==> config.mk <==
export PLATFORM = asap7
export DESIGN_NAME = imem_fetch_ctrl
export DESIGN_NICKNAME = d
export VERILOG_FILES = /design/src/rtl/imem_fetch_ctrl.sv
export SDC_FILE = /design/constraint.sdc
export NUM_CORES = 1
export LEC_CHECK = 0
export BUFFER_PORTS_ARGS = -buffer_cell BUFx2_ASAP7_75t_R
export CAP_MARGIN = 40
export CORE_ASPECT_RATIO = 1.4
export CORE_MARGIN = 0.75
export CORE_UTILIZATION = 50
export CORNER = BC
export CTS_BUF_LIST = BUFx2_ASAP7_75t_R BUFx4_ASAP7_75t_R BUFx8_ASAP7_75t_R
export DETAILED_ROUTE_END_ITERATION = 8
export HOLD_SLACK_MARGIN = 5.0
export PLACE_DENSITY = 0.79
export SLEW_MARGIN = 15
export SYNTH_ARGS = -nofsm -noshare
export SYNTH_HDL_FRONTEND = slang
export SYNTH_SLANG_ARGS = --single-unit
==> constraint.sdc <==
# times in ps, capacitances in fF
create_clock -name clk -period 600 [get_ports clk]
set_input_delay 120 -clock clk [delete_from_list [all_inputs] [get_ports clk]]
set_output_delay 120 -clock clk [all_outputs]
set_load 0.5 [all_outputs]
==> src/rtl/imem_fetch_ctrl.sv <==
// ---------------------------------------------------------------------------
// imem_fetch_ctrl
//
// Instruction-fetch controller for the RISC-V core. After reset it sits in a
// boot phase where an external loader writes program words into instruction
// memory. Once the loader signals completion it sequences the PC, reads the
// combinational-read instruction memory and buffers fetched words in a
// 2-entry queue toward decode (valid/ready). Branch redirects flush the
// queue; misaligned redirect targets and out-of-range fetches park the
// controller in a sticky FAULT state that only rst leaves.
//
// Ports:
//   clk, rst                 clock, synchronous active-high reset
//   ld_valid/addr/data/done  loader write port, honoured only in BOOT
//   imem_addr, imem_rdata    fetch address (= pc) and same-cycle read data
//   imem_we/waddr/wdata      memory write port, driven from the loader
//   redir_valid, redir_pc    branch/jump redirect request
//   if_valid/ready/instr/pc  queue head toward decode
//   fetch_err                sticky fault flag
//   state_o                  current state (BOOT=0, RUN=1, FAULT=2)
// ---------------------------------------------------------------------------
module imem_fetch_ctrl #(
  parameter logic [31:0] RESET_PC  = 32'h0000_0000,
  parameter int          MEM_WORDS = 16
) (
  input  logic        clk,
  input  logic        rst,
  input  logic        ld_valid,
  input  logic [31:0] ld_addr,
  input  logic [31:0] ld_data,
  input  logic        ld_done,
  output logic [31:0] imem_addr,
  input  logic [31:0] imem_rdata,
  output logic        imem_we,
  output logic [31:0] imem_waddr,
  output logic [31:0] imem_wdata,
  input  logic        redir_valid,
  input  logic [31:0] redir_pc,
  output logic        if_valid,
  input  logic        if_ready,
  output logic [31:0] if_instr,
  output logic [31:0] if_pc,
  output logic        fetch_err,
  output logic [1:0]  state_o
);

  localparam int          QDEPTH   = 2;
  // First byte address past the end of instruction memory.
  localparam logic [31:0] PC_LIMIT = 32'(4 * MEM_WORDS);

  typedef enum logic [1:0] {
    ST_BOOT  = 2'd0,
    ST_RUN   = 2'd1,
    ST_FAULT = 2'd2
  } state_t;

  state_t      state_reg, state_next;
  logic [31:0] pc_reg, pc_next;
  logic [1:0]  count_reg, count_next;
  logic        fetch_err_reg, fetch_err_next;

  logic        head_valid;
  logic        pop;
  logic        push;
  logic        flush;
  logic [1:0]  wr_slot;

  // Queue contents as seen from outside each entry; entry 0 is the head.
  logic [31:0] ent_instr [QDEPTH];
  logic [31:0] ent_pc    [QDEPTH];

  // Count is only ever non-zero in RUN (BOOT starts empty, FAULT flushes),
  // but the state term keeps if_valid low regardless.
  assign head_valid = (state_reg == ST_RUN) && (count_reg != 2'd0);

  // ------------------------------------------------------------------------
  // State register
  // ------------------------------------------------------------------------
  always_ff @(posedge clk) begin
    if (rst) begin
      state_reg     <= ST_BOOT;
      pc_reg        <= RESET_PC;
      count_reg     <= 2'd0;
      fetch_err_reg <= 1'b0;
    end else begin
      state_reg     <= state_next;
      pc_reg        <= pc_next;
      count_reg     <= count_next;
      fetch_err_reg <= fetch_err_next;
    end
  end

  // ------------------------------------------------------------------------
  // Next-state, PC sequencing and queue control
  // ------------------------------------------------------------------------
  always_comb begin
    state_next     = state_reg;
    pc_next        = pc_reg;
    fetch_err_next = fetch_err_reg;
    pop            = 1'b0;
    push           = 1'b0;
    flush          = 1'b0;

    case (state_reg)
      ST_BOOT: begin
        if (ld_done) begin
          state_next = ST_RUN;
        end
      end

      ST_RUN: begin
        // Decode's handshake completes even on a redirect or fault cycle;
        // the flush only discards what is left behind it.
        pop = head_valid && if_ready;
        if (redir_valid) begin
          flush = 1'b1;
          if (redir_pc[1:0] != 2'b00) begin
            // Misaligned target: pc stays where it was.
            state_next     = ST_FAULT;
            fetch_err_next = 1'b1;
          end else begin
            pc_next = redir_pc;
          end
        end else if ((count_reg < 2'(QDEPTH)) || pop) begin
          if (pc_reg >= PC_LIMIT) begin
            // Fetch beyond memory: the word is not enqueued.
            flush          = 1'b1;
            state_next     = ST_FAULT;
            fetch_err_next = 1'b1;
          end else begin
            push    = 1'b1;
            pc_next = pc_reg + 32'd4;
          end
        end
      end

      ST_FAULT: begin
        // Terminal until rst.
      end

      default: begin
        state_next = ST_BOOT;
      end
    endcase

    if (flush) begin
      count_next = 2'd0;
    end else begin
      count_next = count_reg + {1'b0, push} - {1'b0, pop};
    end
  end

  // Slot a pushed word lands in, after the head has shifted out on a pop.
  assign wr_slot = count_reg - {1'b0, pop};

  // ------------------------------------------------------------------------
  // Queue storage: shift-style FIFO, entry 0 is the head. On a pop every
  // entry takes the one behind it (the last entry keeps its stale copy,
  // which is beyond count and therefore never observed). A push overrides
  // the slot it targets. A flush leaves data untouched; count alone marks
  // entries invalid.
  // ------------------------------------------------------------------------
  for (genvar gi = 0; gi < QDEPTH; gi++) begin : g_entry
    localparam int SRC = (gi + 1 < QDEPTH) ? gi + 1 : gi;

    logic [31:0] instr_reg, instr_next;
    logic [31:0] epc_reg,   epc_next;

    always_comb begin
      instr_next = instr_reg;
      epc_next   = epc_reg;
      if (push && (wr_slot == 2'(gi))) begin
        instr_next = imem_rdata;
        epc_next   = pc_reg;
      end else if (pop) begin
        instr_next = ent_instr[SRC];
        epc_next   = ent_pc[SRC];
      end
    end

    always_ff @(posedge clk) begin
      if (rst) begin
        instr_reg <= 32'd0;
        epc_reg   <= 32'd0;
      end else begin
        instr_reg <= instr_next;
        epc_reg   <= epc_next;
      end
    end

    assign ent_instr[gi] = instr_reg;
    assign ent_pc[gi]    = epc_reg;
  end

  // ------------------------------------------------------------------------
  // Outputs
  // ------------------------------------------------------------------------
  assign imem_addr  = pc_reg;
  // Loader writes pass straight through in BOOT, including the ld_done cycle.
  assign imem_we    = (state_reg == ST_BOOT) && ld_valid && !rst;
  assign imem_waddr = (state_reg == ST_BOOT) ? ld_addr : 32'd0;
  assign imem_wdata = (state_reg == ST_BOOT) ? ld_data : 32'd0;

  assign if_valid   = head_valid;
  assign if_instr   = ent_instr[0];
  assign if_pc      = ent_pc[0];
  assign fetch_err  = fetch_err_reg;
  assign state_o    = state_reg;

endmodule

==> report_table.html, run 1 <==
<table>
<tr><th>Metric</th><th>Value</th></tr>
<tr><th colspan="2">Layout</th></tr>
<tr><td>Net count, final</td><td>1,294</td></tr>
<tr><td>Most frequent standard cell in the layout excluding fill and tap cells</td><td>BUFx2</td></tr>
<tr><td>Diodes inserted</td><td>0</td></tr>
<tr><td>Filler cell count in the final layout</td><td>1,268</td></tr>
<tr><td>Area growth from synthesis to final layout</td><td>21.0%</td></tr>
<tr><td>Proportion of layout cells with a drive suffix above 1</td><td>49.2%</td></tr>
<tr><td>Highest-count cells in the layout ignoring fill and taps</td><td>BUFx2 (301), DFFHQNx1 (165), INVx1 (113)</td></tr>
<tr><td>Non-Filler Cell Area, Final</td><td>142 um^2</td></tr>
<tr><th colspan="2">Global routing</th></tr>
<tr><td>Gr ovfl total</td><td>0</td></tr>
<tr><td>Global routing usage summed across all routing layers</td><td>10.9%</td></tr>
<tr><td>First-pass GRT wire length</td><td>4050 um</td></tr>
<tr><td>Vias in the first global route</td><td>8,608</td></tr>
<tr><td>Largest net degree at the start of global routing</td><td>75</td></tr>
<tr><th colspan="2">Setup path</th></tr>
<tr><td>End of the worst register-to-register path</td><td>if_instr[31]</td></tr>
<tr><td>Largest delay share family, worst path</td><td>buffers and inverters</td></tr>
<tr><td>Slowest cell on the critical path</td><td>INVx2</td></tr>
<tr><td>Crit-path cells</td><td>BUFx2, INVx2, AND4x1, BUFx2</td></tr>
<tr><td>Worst reg2reg setup slack</td><td>253 ps</td></tr>
<tr><td>Data required time at the worst endpoint</td><td>480 ps</td></tr>
<tr><td>Nature of the critical path startpoint</td><td>input port</td></tr>
<tr><td>Data arrival, critical path</td><td>269 ps</td></tr>
<tr><td>Buffers plus inverters on the worst setup path</td><td>3</td></tr>
<tr><td>Worst reg2reg path depth</td><td>8</td></tr>
<tr><td>Highest net fanout along the worst path</td><td>52</td></tr>
<tr><td>Type of destination of the critical path</td><td>output port</td></tr>
<tr><td>Cell repeated most along the worst path</td><td>BUFx2</td></tr>
<tr><td>Launch instance of the worst register-to-register path</td><td>count_reg[1]</td></tr>
<tr><td>Worst setup path class</td><td>input port to output port</td></tr>
<tr><td>Stage delay of the slowest cell on the critical path</td><td>between 60 and 70 ps</td></tr>
<tr><th colspan="2">STA</th></tr>
<tr><td>Number of max-slew violations in the final report</td><td>0</td></tr>
<tr><td>Crit path setup slack, layout</td><td>between 200 and 250 ps</td></tr>
<tr><td>Setup_tns</td><td>0 ps</td></tr>
<tr><td>Final hold slack</td><td>36.8 ps</td></tr>
<tr><td>Number of endpoints with negative hold slack in the final report</td><td>0</td></tr>
<tr><td>Final critical-path share of the clock period</td><td>about two thirds</td></tr>
<tr><td>Endpoints failing setup</td><td>0</td></tr>
<tr><td>Unrepaired setup endpoints after global routing</td><td>false</td></tr>
<tr><td>Highest Clock Rate</td><td>2570 MHz</td></tr>
<tr><td>Final min period</td><td>389 ps</td></tr>
<tr><td>Worst slew slack as a fraction of its limit</td><td>about 53%</td></tr>
<tr><td>Slew @ Worst Pin</td><td>149 ps</td></tr>
<tr><td>Worst clock skew</td><td>4.81 ps</td></tr>
<tr><th colspan="2">Die</th></tr>
<tr><td>Total die area</td><td>284 um^2</td></tr>
<tr><td>Starting density of the core</td><td>51.1%</td></tr>
<tr><td>Chip Height</td><td>around 20 um</td></tr>
<tr><td>Ports</td><td>299</td></tr>
<tr><td>DIE WIDTH</td><td>roughly 14 um</td></tr>
<tr><td>Floorplan row count</td><td>66</td></tr>
<tr><td>Standard cell core area</td><td>230 um^2</td></tr>
<tr><th colspan="2">Clock tree</th></tr>
<tr><td>CTS buffer count</td><td>17</td></tr>
<tr><td>Hold buffer count at CTS</td><td>0</td></tr>
<tr><td>TritonCTS Sinks</td><td>approximately 170</td></tr>
<tr><td>Resized cells post-CTS</td><td>0</td></tr>
<tr><td>Post-CTS repair timing setup buffer count</td><td>0</td></tr>
<tr><td>Clk Latency, worst-skew pair</td><td>60 ps</td></tr>
<tr><td>Library cell used as clock root buffer</td><td>BUFx4</td></tr>
<tr><td>Number of buffers on the longest clock path</td><td>2</td></tr>
<tr><td>CTS clock-pin slew for the worst setup and hold paths</td><td>17 ps</td></tr>
<tr><td>CTS tree</td><td>done</td></tr>
<tr><td>Number of levels the H-tree was split into</td><td>4</td></tr>
<tr><th colspan="2">Placed design</th></tr>
<tr><td>Number of buffer cells added on primary ports</td><td>between 200 and 300</td></tr>
<tr><td>Detailed Place HPWL</td><td>between 1500 and 2000 um</td></tr>
<tr><td>Placed instance area</td><td>roughly 140 um^2</td></tr>
<tr><td>GP Congestion</td><td>~0.62</td></tr>
<tr><td>Worst slack after detailed placement</td><td>about 180 ps</td></tr>
<tr><th colspan="2">Synthesis</th></tr>
<tr><td>Count of cell types in the netlist</td><td>38</td></tr>
<tr><td>Share of async-settable or async-resettable flops after synthesis</td><td>0%</td></tr>
<tr><td>Number of nets in the synthesized netlist</td><td>1,040</td></tr>
<tr><td>Sequential cell area fraction in the yosys report</td><td>40.9%</td></tr>
<tr><td>Number of warnings printed during yosys synthesis</td><td>1</td></tr>
<tr><td>Cell area after synthesis</td><td>118 um^2</td></tr>
<tr><td>Ys flop type</td><td>DFFHQNx1</td></tr>
<tr><td>Gate count after technology mapping</td><td>906</td></tr>
<tr><td>Mean instance size in the synthesized netlist</td><td>0.130 um^2</td></tr>
<tr><td>Flop and latch count out of synthesis</td><td>approximately 170</td></tr>
<tr><th colspan="2">Drt</th></tr>
<tr><td>Post-detailed-route via-to-cell ratio</td><td>6.95</td></tr>
<tr><td>Number of search-and-repair iterations in the first detailed-routing pass</td><td>4</td></tr>
<tr><td>Number of remaining DRC errors</td><td>0</td></tr>
<tr><td>Routed vias</td><td>9,065</td></tr>
<tr><td>1st-iter DRT viols</td><td>~150</td></tr>
<tr><td>Count of nets left with antenna violations after detail routing</td><td>0</td></tr>
<tr><td>Routed wirelength normalized by instance count</td><td>1.97 um</td></tr>
<tr><td>Final wirelength</td><td>2570 um</td></tr>
<tr><th colspan="2">Min path</th></tr>
<tr><td>Type of the most critical hold path</td><td>register to register</td></tr>
<tr><td>Hold path depth</td><td>1</td></tr>
<tr><td>Capture endpoint of the worst hold path</td><td>fetch_err</td></tr>
<tr><td>Critical hold path startpoint</td><td>fetch_err</td></tr>
<tr><th colspan="2">Power</th></tr>
<tr><td>Leakage power of the design</td><td>94.0 nW</td></tr>
<tr><td>VDD IR-drop max</td><td>2.36 mV</td></tr>
<tr><td>Power per cell area</td><td>between 9000 and 10,000 nW/um^2</td></tr>
<tr><td>Design Power</td><td>around 0.0013 W</td></tr>
<tr><th colspan="2">Run status</th></tr>
<tr><td>Outcome</td><td>finished clean</td></tr>
<tr><th colspan="2">Flow run</th></tr>
<tr><td>Max cap viols</td><td>0</td></tr>
</table>
cell usage after synthesis, types with 2 or more instances:
cell	number	share of area, %
XNOR2x2	2	0.27
AOI21x1	4	0.40
OA21x2	50	4.3
NOR2x1	36	2.7
BUFx6f	2	0.25
BUFx12f	5	1.1
OR2x2	5	0.37
AOI211x1	39	5.8
AND2x2	82	6.1
OAI21x1	6	0.60
OA211x2	74	7.3
BUFx3	6	0.45
NOR3x1	2	0.27
OR5x1	10	0.99
DFFHQNx1	165	41
OR3x1	8	0.60
BUFx2	61	3.8
AND4x1	9	0.78
AO21x1	27	2.0
OR4x1	12	1.0
AO221x1	8	0.99
INVx1	114	4.2
AO32x1	6	0.60
AND2x4	10	1.2
NAND2x1	75	5.6
AND3x1	75	5.6
INVx3	2	0.12
power breakdown:
part | switching, W | internal (W) | total, W
Combinational | 0.000218 | 0.000249 | 0.000467
Sequential | 0.0000262 | 0.000478 | 0.000504
Clock | 0.000159 | 0.000150 | 0.000309
Total | 0.000403 | 0.000877 | 0.00128
metrics by stage:
stage	util [%]	std cells
2_1_floorplan	-	906
3_3_place_gp	59.8	1272
3_5_place_dp	59.8	1272
4_1_cts	61.7	1304
5_1_grt	61.8	1305
6_report	61.8	1305
worst max path at each step:
stage | startpoint | end | slack, ps | depth (start not counted)
3_5_place_dp | if_ready | g_entry[1].epc_reg[19] | 182 | 8
6_report | rst | imem_we | 211 | 4
5_1_grt | rst | imem_we | 207 | 4
3_3_place_gp | if_ready | g_entry[1].epc_reg[15] | 183 | 8
2_1_floorplan | rst | imem_we | 253 | 5
4_1_cts | rst | imem_we | 211 | 4
layer usage:
metal	track usage [%]	wire (um)
M2	23.0	923
M3	21.9	1210
M4	4.43	277
M5	4.12	156
M6	0	0
M7	0	0
cell type report:
type / instances / area [um^2] / share of cell area (%)
clock buffer: 21 / 3.30 / 2.32
clock inverter: 11 / 0.948 / 0.667
inverter: 116 / 5.15 / 3.62
multi-input combinational: 550 / 57.6 / 40.5
sequential: 165 / 48.1 / 33.8
tap: 132 / 3.85 / 2.71
timing repair buffer: 310 / 23.2 / 16.3
kinds of logic (layout without fill, tap and decap cells):
kind of cell           after synthesis  in the layout  share of synthesized area, %
AO/OA/AOI/OAI                      218            218                          22.6
buffers and inverters              191            458                          10.1
flip-flops                         165            165                          40.9
XOR/XNOR                             3              3                         0.409
AND/OR/NAND/NOR                    329            329                          26.0
No activity file was read; power rests on OpenSTA's default activity.
==> inputs of run 2 (changes only) <==
--- a/config.mk
+++ b/config.mk
@@ -5,6 +5,7 @@
 export SDC_FILE = /design/constraint.sdc
 export NUM_CORES = 1
 export LEC_CHECK = 0
+export ABC_AREA = 1
 export BUFFER_PORTS_ARGS = -buffer_cell BUFx2_ASAP7_75t_R
 export CAP_MARGIN = 40
 export CORE_ASPECT_RATIO = 1.4
@@ -14,7 +15,7 @@
 export CTS_BUF_LIST = BUFx2_ASAP7_75t_R BUFx4_ASAP7_75t_R BUFx8_ASAP7_75t_R
 export DETAILED_ROUTE_END_ITERATION = 8
 export HOLD_SLACK_MARGIN = 5.0
-export PLACE_DENSITY = 0.79
+export PLACE_DENSITY = 0.78
 export SLEW_MARGIN = 15
 export SYNTH_ARGS = -nofsm -noshare
 export SYNTH_HDL_FRONTEND = slang
==> constraint.sdc (replaced) <==
# times in ps, capacitances in fF
create_clock -name clk -period 390 [get_ports clk]
set_input_delay 78 -clock clk [delete_from_list [all_inputs] [get_ports clk]]
set_output_delay 78 -clock clk [all_outputs]
set_load 0.5 [all_outputs]
==> report_table.html, run 2 <==
<table>
<tr><th>Metric</th><th>Value</th></tr>
<tr><th colspan="2">STA</th></tr>
<tr><td>Setup_tns</td><td>0 ps</td></tr>
<tr><td>Highest Clock Rate</td><td>approximately 3300 MHz</td></tr>
<tr><td>Final hold slack</td><td>31.5 ps</td></tr>
<tr><td>Number of endpoints with negative hold slack in the final report</td><td>0</td></tr>
<tr><td>Final critical-path share of the clock period</td><td>78.8%</td></tr>
<tr><td>Endpoints failing setup</td><td>0</td></tr>
<tr><td>Worst clock skew</td><td>between 4 and 5 ps</td></tr>
<tr><td>Crit path setup slack, layout</td><td>just over 80 ps</td></tr>
<tr><td>Number of max-slew violations in the final report</td><td>0</td></tr>
<tr><td>Slew @ Worst Pin</td><td>roughly 140 ps</td></tr>
<tr><td>Final min period</td><td>307 ps</td></tr>
<tr><td>Unrepaired setup endpoints after global routing</td><td>false</td></tr>
<tr><td>Worst slew slack as a fraction of its limit</td><td>a little under three fifths</td></tr>
<tr><th colspan="2">Global routing</th></tr>
<tr><td>Vias in the first global route</td><td>about 9,700</td></tr>
<tr><td>First-pass GRT wire length</td><td>about 4700 um</td></tr>
<tr><td>Gr ovfl total</td><td>0</td></tr>
<tr><td>Largest net degree at the start of global routing</td><td>69</td></tr>
<tr><td>Global routing usage summed across all routing layers</td><td>11.3%</td></tr>
<tr><th colspan="2">Min path</th></tr>
<tr><td>Type of the most critical hold path</td><td>input port to register</td></tr>
<tr><td>Hold path depth</td><td>3</td></tr>
<tr><td>Critical hold path startpoint</td><td>redir_pc[2]</td></tr>
<tr><td>Capture endpoint of the worst hold path</td><td>imem_addr[2]</td></tr>
<tr><th colspan="2">Layout</th></tr>
<tr><td>Diodes inserted</td><td>0</td></tr>
<tr><td>Highest-count cells in the layout ignoring fill and taps</td><td>BUFx2 (299), DFFHQNx1 (165), NOR2x1 (158)</td></tr>
<tr><td>Proportion of layout cells with a drive suffix above 1</td><td>between 30 and 40%</td></tr>
<tr><td>Net count, final</td><td>1,532</td></tr>
<tr><td>Most frequent standard cell in the layout excluding fill and tap cells</td><td>BUFx2</td></tr>
<tr><td>Area growth from synthesis to final layout</td><td>18.4%</td></tr>
<tr><td>Util after Layout</td><td>60.2%</td></tr>
<tr><th colspan="2">Clock tree</th></tr>
<tr><td>Resized cells post-CTS</td><td>0</td></tr>
<tr><td>Number of buffers on the longest clock path</td><td>2</td></tr>
<tr><td>CTS buffer count</td><td>17</td></tr>
<tr><td>Clk Latency, worst-skew pair</td><td>around 60 ps</td></tr>
<tr><td>CTS clock-pin slew for the worst setup and hold paths</td><td>14 ps</td></tr>
<tr><td>Number of levels the H-tree was split into</td><td>4</td></tr>
<tr><td>TritonCTS Sinks</td><td>165</td></tr>
<tr><td>CTS tree</td><td>done</td></tr>
<tr><td>Post-CTS repair timing setup buffer count</td><td>0</td></tr>
<tr><td>Hold buffer count at CTS</td><td>0</td></tr>
<tr><td>Library cell used as clock root buffer</td><td>BUFx4</td></tr>
<tr><th colspan="2">Drt</th></tr>
<tr><td>Count of nets left with antenna violations after detail routing</td><td>0</td></tr>
<tr><td>Sum of M4 wire segment lengths after detailed routing</td><td>around 270 um</td></tr>
<tr><td>Number of search-and-repair iterations in the first detailed-routing pass</td><td>3</td></tr>
<tr><td>Routed wirelength normalized by instance count</td><td>1.94 um</td></tr>
<tr><td>WL M3</td><td>1550 um</td></tr>
<tr><td>Routed vias</td><td>between 10,000 and 15,000</td></tr>
<tr><td>Routed length on M2</td><td>1090 um</td></tr>
<tr><td>Final wirelength</td><td>3010 um</td></tr>
<tr><td>Post-detailed-route via-to-cell ratio</td><td>approximately 6.6</td></tr>
<tr><td>1st-iter DRT viols</td><td>155</td></tr>
<tr><td>Number of remaining DRC errors</td><td>0</td></tr>
<tr><th colspan="2">Setup path</th></tr>
<tr><td>Worst reg2reg setup slack</td><td>109 ps</td></tr>
<tr><td>Data arrival, critical path</td><td>approximately 230 ps</td></tr>
<tr><td>Launch instance of the worst register-to-register path</td><td>imem_addr[23]</td></tr>
<tr><td>Data required time at the worst endpoint</td><td>~310 ps</td></tr>
<tr><td>End of the worst register-to-register path</td><td>g_entry[1].epc_reg[1]</td></tr>
<tr><td>Slowest cell on the critical path</td><td>BUFx3</td></tr>
<tr><td>Largest delay share family, worst path</td><td>buffers and inverters</td></tr>
<tr><td>Crit-path cells</td><td>BUFx3, AND3x1, BUFx2</td></tr>
<tr><td>Type of destination of the critical path</td><td>output port</td></tr>
<tr><td>Buffers plus inverters on the worst setup path</td><td>2</td></tr>
<tr><td>Highest net fanout along the worst path</td><td>68</td></tr>
<tr><td>Worst reg2reg path depth</td><td>10</td></tr>
<tr><td>Nature of the critical path startpoint</td><td>register</td></tr>
<tr><td>Stage delay of the slowest cell on the critical path</td><td>47 ps</td></tr>
<tr><td>Worst setup path class</td><td>register to output port</td></tr>
<tr><th colspan="2">Synthesis</th></tr>
<tr><td>Share of async-settable or async-resettable flops after synthesis</td><td>0%</td></tr>
<tr><td>Simple-gate share of the synthesized area</td><td>roughly a third</td></tr>
<tr><td>Flop and latch count out of synthesis</td><td>165</td></tr>
<tr><td>Post-synthesis xor/xnor area fraction</td><td>less than 1%</td></tr>
<tr><td>Cell area after synthesis</td><td>135 um^2</td></tr>
<tr><td>Fraction of the mapped netlist area in adder cells</td><td>0%</td></tr>
<tr><td>Fraction of synthesized cell area taken by the top area cell type</td><td>35.6%</td></tr>
<tr><td>Ys flop type</td><td>DFFHQNx1</td></tr>
<tr><td>Number of warnings printed during yosys synthesis</td><td>1</td></tr>
<tr><td>Most repeated cell in the gate-level netlist after synthesis</td><td>DFFHQNx1</td></tr>
<tr><td>Cell types with the largest area share after synthesis</td><td>DFFHQNx1 (36%), NOR2x1 (10%), OAI21x1 (8.4%)</td></tr>
<tr><td>Sequential cell area fraction in the yosys report</td><td>between 30 and 40%</td></tr>
<tr><td>Count of cell types in the netlist</td><td>29</td></tr>
<tr><td>Gate count after technology mapping</td><td>1,151</td></tr>
<tr><td>Mean instance size in the synthesized netlist</td><td>0.117 um^2</td></tr>
<tr><td>Number of nets in the synthesized netlist</td><td>about 1,300</td></tr>
<tr><td>Synthesized-area fraction occupied by ao, oa, aoi and oai cells</td><td>22.1%</td></tr>
<tr><td>Most frequent cells after synthesis</td><td>DFFHQNx1 (165), NOR2x1 (158), INVx1 (142)</td></tr>
<tr><td>Largest family of logic cells by synthesized area</td><td>simple AND/OR/NAND/NOR gates</td></tr>
<tr><td>Largest area contributor in the netlist</td><td>DFFHQNx1</td></tr>
<tr><th colspan="2">Placed design</th></tr>
<tr><td>Number of buffer cells added on primary ports</td><td>298</td></tr>
<tr><td>Detailed Place HPWL</td><td>roughly 2200 um</td></tr>
<tr><td>Worst slack after detailed placement</td><td>about 60 ps</td></tr>
<tr><td>GP Congestion</td><td>~0.53</td></tr>
<tr><th colspan="2">Die</th></tr>
<tr><td>Chip Height</td><td>21.0 um</td></tr>
<tr><td>Standard cell core area</td><td>266 um^2</td></tr>
<tr><td>Total die area</td><td>323 um^2</td></tr>
<tr><td>Floorplan row count</td><td>between 70 and 80</td></tr>
<tr><td>DIE WIDTH</td><td>15.4 um</td></tr>
<tr><td>Starting density of the core</td><td>50.8%</td></tr>
<tr><td>Ports</td><td>299</td></tr>
<tr><th colspan="2">Power</th></tr>
<tr><td>Power per cell area</td><td>13,000 nW/um^2</td></tr>
<tr><td>Leakage power of the design</td><td>100 nW</td></tr>
<tr><td>VDD IR-drop max</td><td>3.75 mV</td></tr>
<tr><th colspan="2">Flow run</th></tr>
<tr><td>Max cap viols</td><td>0</td></tr>
<tr><th colspan="2">Run status</th></tr>
<tr><td>Outcome</td><td>finished clean</td></tr>
</table>
==> run 2: changes by cell type after synthesis, sizes merged, moves of 42 or more <==
| cell | delta |
|---|---|
| NOR2 | +124 |
| OAI21 | +91 |
| AOI21 | +75 |
| AND2 | -72 |
| OA211 | -71 |
| AO21 | +59 |
| AND3 | +50 |
| OA21 | -42 |
==> run 2: how the worst max path moves through the flow <==
stage | slack [ps] | endpoint | startpoint | cells past startpoint
after floorplan | 156 | imem_addr[13] | redir_valid | 7
after global placement | 63 | imem_addr[10] | redir_valid | 8
after detailed placement | 60 | imem_addr[10] | redir_valid | 8
after CTS | 84 | imem_wdata[2] | state_o[1] | 3
after global routing | 75 | imem_wdata[2] | state_o[1] | 3
final | 83 | imem_wdata[2] | state_o[1] | 3
==> run 2: logic make-up (layout without fill, tap and decap cells) <==
group / Yosys count / count (layout)
AOI/OAI and AO/OA: 277 / 277
buffers and inverters: 234 / 493
xor gates and xnor gates: 1 / 1
and+or+nand+nor: 474 / 474
DFF: 165 / 165
==> run 2: metrics by stage <==
step	total power, W	cell area, um^2	cells
final	0.00209	160	1552
after global routing	0.00215	160	1552
after CTS	0.00209	160	1551
after detailed placement	0.00163	156	1520
after global placement	0.00162	155	1518
after floorplan	0.00141	135	1151
==> run 2: final cells by class <==
| cell class | count | area, um^2 |
|---|---|---|
| Fill cell | 1527 | 106 |
| Multi-Input combinational cell | 752 | 73.1 |
| Sequential cell | 165 | 48.1 |
| Timing Repair Buffer | 317 | 24.1 |
| Inverter | 145 | 6.42 |
| Tap cell | 142 | 4.14 |
| Clock buffer | 21 | 3.50 |
| Clock inverter | 10 | 0.671 |
==> run 2: report_power, final <==
part | switching [W] | leakage, nW | total (W) | internal, W
clock | 0.000237 | 3.44 | 0.000477 | 0.000240
combinational | 0.000461 | 69.6 | 0.000831 | 0.000369
sequential | 0.0000338 | 27.2 | 0.000779 | 0.000745
total | 0.000732 | 100 | 0.00209 | 0.00135
==> run 2: worst reg2reg max path: stages (launching register included) <==
cell and delay [ps]:
DFFHQNx1 53, NAND2x1 19, NOR2x1 15, NAND2x1 14, NOR2x1 13, NAND2x1 17
NOR2x2 17, NAND2x2 42, BUFx3 49, OAI21x1 16, AOI21x1 12
==> run 2: layer usage <==
metal / share of wire (%) / global-route usage [%]
M2: 36 / 22.6
M5: 3.3 / 3.24
M6: 0 / 0
M3: 51 / 24.8
M4: 9.1 / 4.23
M7: 0 / 0
